$ cat src/rtl/sum_block_accumulator.sv
// rtl/sum_block_accumulator.sv - accumulates N_SUMS serial-adder sums into a handshaked block total
// Optional per-block maximum-sum output acc_max is enabled by defining SUM_MAX_TRACK_EN.
module sum_block_accumulator #(
    parameter int SUM_W  = 5,
    parameter int N_SUMS = 4,
    parameter int ACC_W  = 8,
    parameter int CNT_W  = 3
) (
    input  logic             clock,
    input  logic             Reset,
    input  logic             Clear,
    input  logic             Done,
    input  logic [SUM_W-1:0] sum,
    output logic [ACC_W-1:0] acc_total,
    output logic             acc_valid,
    input  logic             acc_ready,
    output logic [CNT_W-1:0] count,
    output logic             wrap,
    output logic             overrun
`ifdef SUM_MAX_TRACK_EN
    ,
    output logic [SUM_W-1:0] acc_max
`endif
);

    typedef enum logic {ACCUM = 1'b0, HOLD = 1'b1} state_t;

    localparam logic [CNT_W-1:0] LAST_CNT = CNT_W'(N_SUMS - 1);

    state_t           state_q, state_d;
    logic [ACC_W-1:0] acc_total_q, acc_total_d;
    logic [CNT_W-1:0] count_q, count_d;
    logic             wrap_q, wrap_d;
    logic             overrun_q, overrun_d;
    logic [ACC_W:0]   sum_ext;
    logic [ACC_W:0]   sum_x;
`ifdef SUM_MAX_TRACK_EN
    logic [SUM_W-1:0] acc_max_q, acc_max_d;
`endif

    // One spare bit above the accumulator catches the carry that sets wrap.
    assign sum_ext = (ACC_W+1)'(sum);
    assign sum_x   = {1'b0, acc_total_q} + sum_ext;

    always_comb begin
        state_d     = state_q;
        acc_total_d = acc_total_q;
        count_d     = count_q;
        wrap_d      = wrap_q;
        overrun_d   = overrun_q;
`ifdef SUM_MAX_TRACK_EN
        acc_max_d   = acc_max_q;
`endif
        if (Clear) begin
            state_d     = ACCUM;
            acc_total_d = '0;
            count_d     = '0;
            wrap_d      = 1'b0;
            overrun_d   = 1'b0;
`ifdef SUM_MAX_TRACK_EN
            acc_max_d   = '0;
`endif
        end else begin
            case (state_q)
                ACCUM: begin
                    if (Done) begin
                        acc_total_d = sum_x[ACC_W-1:0];
                        wrap_d      = wrap_q | sum_x[ACC_W];
                        count_d     = count_q + CNT_W'(1);
`ifdef SUM_MAX_TRACK_EN
                        if (sum > acc_max_q) acc_max_d = sum;
`endif
                        if (count_q == LAST_CNT) state_d = HOLD;
                    end
                end
                HOLD: begin
                    if (acc_ready) begin
                        // A Done on the accepting edge becomes the first sum of the next block.
                        if (Done) begin
                            acc_total_d = sum_ext[ACC_W-1:0];
                            count_d     = CNT_W'(1);
                            wrap_d      = 1'b0;
                            state_d     = (N_SUMS == 1) ? HOLD : ACCUM;
`ifdef SUM_MAX_TRACK_EN
                            acc_max_d   = sum;
`endif
                        end else begin
                            acc_total_d = '0;
                            count_d     = '0;
                            wrap_d      = 1'b0;
                            state_d     = ACCUM;
`ifdef SUM_MAX_TRACK_EN
                            acc_max_d   = '0;
`endif
                        end
                    end else if (Done) begin
                        overrun_d = 1'b1;
                    end
                end
                default: state_d = ACCUM;
            endcase
        end
    end

    always_ff @(posedge clock or negedge Reset) begin
        if (!Reset) begin
            state_q     <= ACCUM;
            acc_total_q <= '0;
            count_q     <= '0;
            wrap_q      <= 1'b0;
            overrun_q   <= 1'b0;
`ifdef SUM_MAX_TRACK_EN
            acc_max_q   <= '0;
`endif
        end else begin
            state_q     <= state_d;
            acc_total_q <= acc_total_d;
            count_q     <= count_d;
            wrap_q      <= wrap_d;
            overrun_q   <= overrun_d;
`ifdef SUM_MAX_TRACK_EN
            acc_max_q   <= acc_max_d;
`endif
        end
    end

    assign acc_total = acc_total_q;
    assign acc_valid = (state_q == HOLD);
    assign count     = count_q;
    assign wrap      = wrap_q;
    assign overrun   = overrun_q;
`ifdef SUM_MAX_TRACK_EN
    assign acc_max   = acc_max_q;
`endif

endmodule

$ cat config.mk
export PLATFORM = asap7
export DESIGN_NAME = sum_block_accumulator
export DESIGN_NICKNAME = d
export VERILOG_FILES = /design/src/rtl/sum_block_accumulator.sv
export SDC_FILE = /design/constraint.sdc
export NUM_CORES = 1
export LEC_CHECK = 0
export CORE_ASPECT_RATIO = 0.9
export CORE_MARGIN = 2.5
export CORE_UTILIZATION = 36
export CORNER = TC
export CTS_BUF_LIST = BUFx4_ASAP7_75t_R
export DETAILED_ROUTE_END_ITERATION = 7
export DONT_BUFFER_PORTS = 1
export GPL_ROUTABILITY_DRIVEN = 0
export PLACE_DENSITY = 0.57
export REMOVE_ABC_BUFFERS = 1
export SLEW_MARGIN = 5
export SYNTH_ARGS = -nofsm -noshare
export SYNTH_HDL_FRONTEND = slang
export SYNTH_SLANG_ARGS = --single-unit
$ cat constraint.sdc
# times in ps, capacitances in fF
create_clock -name clock -period 360 [get_ports clock]
set_input_delay 18 -clock clock [delete_from_list [all_inputs] [get_ports clock]]
set_output_delay 18 -clock clock [all_outputs]
set_load 1 [all_outputs]
==> results.toml <==
[placed_design]
placed_cells = 149
portBuffers = 0
hpwl_um = 243.3

[run]
drv_cap = 0

[finish]
drive_above_1_share = 0.3846
final_cells = 170
antennaDiodeCount = 0
fin_nets = 142
layout_common_cells = "19 x INVx1, 17 x BUFx2, 14 x DFFASRHQNx1, 14 x TIEHIx1"
nFillCells = 182
final_common_cell = "INVx1"
area_growth_pct = 21.87

[timing]
clock_skew_ps = 2.648
relSlewSlack = 0.6561
setup_viol = 0
rsz0062_at_grt = "no"
max_freq_mhz = 3250
slew_viol_final = 0
whs_ps = 0.5857
setup_tns_ps = 0
post-route-period-util = 0.8547
worstMarginPinSlew_ps = 110.1
hold_viol = 0
period_needed_ps = 307.7

[critical_path]
r2r-start = "acc_total[0]"
worst_ep_arrival_time_ps = 356
r2r_cells = 8
crit_chain = "INVx1 -> AND2x2 -> FAx1 -> MAJx2 -> MAJx2 -> XNOR2x2 -> AO222x2 -> BUFx2"
cp_max_fo = 4
r2r-end = "acc_total[4]"
cpPeakStageDelay_ps = 73
worst_path_most_repeated_cell = "MAJx2"
end_kind = "register"
rrSetupSlack_ps = 52
cp_slowest_cell = "DFFASRHQNx1"
required_ps = 408
cp-endpoint = "acc_total[4]"
startpoint_type = "register"
crit_family = "adder cells"
worstSetupPathType = "register to register"
cp_num_cells = 8
crit_start = "acc_total[0]"
cp.buffers_inverters = 2

[min_path]
hp-class = "primary input to asynchronous set/reset pin"

[global_route]
grt_pass1_vias = 996
grt_overflow = 0
track_usage = 0.03080
grt_pass1_wl_um = 487
grt_max_degree = 15

[floorplan]
start_util = 0.3958
core_um2 = 34.70
die_area_um2 = 125.0
rows = 20
die_w_um = 11.51
die_h_um = 10.86
ios = 24

[clock_network]
cts_tree = "built"
cts.sinks = 14
h-tree-depth = 1
holdBufCountCts = 17
cts_root_buf = "BUFx4"
worstSkewPairLatency_ps = 50
cts_setup_buffers = 0
cts.repair.resized = 0
clock_path_buffers = 2
cts_buffers = 3
clkTransAtPathRegs_ps = 19

[synth]
synth_compound_area_frac = 0.2335
synthCells = 98
synth_comb_area_leader = "compound AO/OA/AOI/OAI gates"
synth-simple-area-share = 0.1571
synth.distinct_cells = 30
yosys_warnings = 1
ys_seq_elements = 14
synth.area.top_cells = "DFFASRHQNx1 39%, XNOR2x2 7.0%, INVx1 6.1%, OA211x2 5.1%, OAI21x1 4.2%"
yosysTopAreaCellShare = 0.3864
synth-seq-area-share = 0.3864
synth_xor_area_frac = 0.08280
synth_area_per_cell_um2 = 0.1401
yosys.area.top_type = "DFFASRHQNx1"
synthAdderAreaFrac = 0.03397
synth_area_um2 = 13.73

[power_and_ir_drop]
leakagePower_nw = 11.38
p_per_area_mw_per_mm2 = 6753
ir_worst_vdd_v = 0.001326

[detailed_routing]
first_pass_iters = 2
via_per_inst = 6.029
drt-initial-drc-count = 19
dr_total_vias = 1025
routedWlPerCell_um = 1.824
wl_um = 310
route.detailed.drc = 0
ant_nets = 0

[status]
outcome = "completed"
-- report_power, final --
group	internal, mW	switching, mW
registers	0.0344	0.00457
logic	0.0234	0.0191
clock network	0.0157	0.0158
total	0.0735	0.0395
-- routing by layer --
layer | up-vias | track usage | wire [µm]
M1 | 379 | - | -
M2 | 556 | 0.06064 | 110
M3 | 75 | 0.05750 | 143
M4 | 15 | 0.02360 | 47
M5 | 0 | 0.009588 | 10
M6 | 0 | 0 | 0
M7 | - | 0 | 0
-- cells by family after synthesis --
family / Yosys count
xor+xnor: 7
simple gates: 23
other cells: 1
compound gates: 27
flops: 14
fa+ha+maj: 3
buf+inv: 23
-- registers in the layout, summed over array words and instances (netlist names) --
register,cells
count,3
overrun,1
acc_valid,1
acc_total,8
wrap,1
-- worst min-delay path by stage --
stage / startpoint / end / depth (start not counted)
2_1_floorplan: Reset / acc_total[0] / 0
5_1_grt: Reset / acc_total[1] / 3
4_1_cts: Reset / acc_total[2] / 3
3_5_place_dp: Reset / acc_total[3] / 0
3_3_place_gp: Reset / acc_total[3] / 0
6_report: Reset / acc_total[0] / 3
-- final cells by class --
| cell class | count | area (µm²) | share of cell area |
|---|---|---|---|
| tie | 14 | 0.6124 | 0.03659 |
| inverter | 21 | 1.079 | 0.06446 |
| timing repair buffer | 17 | 1.239 | 0.07404 |
| sequential | 14 | 5.307 | 0.3171 |
| clock inverter | 1 | 0.05832 | 0.003484 |
| multi-input combinational | 60 | 6.969 | 0.4164 |
| tap | 40 | 1.166 | 0.06969 |
| clock buffer | 3 | 0.3062 | 0.01829 |
-- worst min-delay path, stage by stage --
cell and delay, ps:
BUFx2 13, BUFx2 16, BUFx2 37
-- cells in the mapped netlist, drive strengths merged --
| master | number |
|---|---|
| OAI21 | 5 |
| XNOR2 | 7 |
| OR3 | 5 |
| AOI21 | 3 |
| AND2 | 6 |
| AND5 | 1 |
| INV | 21 |
| AO32 | 2 |
| OA21 | 2 |
| NAND2 | 4 |
| AO222 | 2 |
| AO21 | 4 |
| TIEHI | 1 |
| AND4 | 2 |
| FA | 1 |
| BUF | 2 |
| NOR2 | 3 |
| AND3 | 2 |
| MAJ | 2 |
| OA211 | 6 |
| DFFASRHQN | 14 |
| OA222 | 1 |
| AO22 | 2 |
-- through the flow --
stage	total power [mW]	setup slack [ps]	utilization	cell area, µm²
6_report	0.1130	52.29	0.4824	16.74
4_1_cts	0.1146	50.68	0.4824	16.74
3_3_place_gp	0.07597	67.75	0.4361	15.13
3_5_place_dp	0.07619	59.08	0.4361	15.13
2_1_floorplan	0.07246	79.94	-	13.97
5_1_grt	0.1182	43.26	0.4824	16.74
Power figures use the tool's default switching activity.
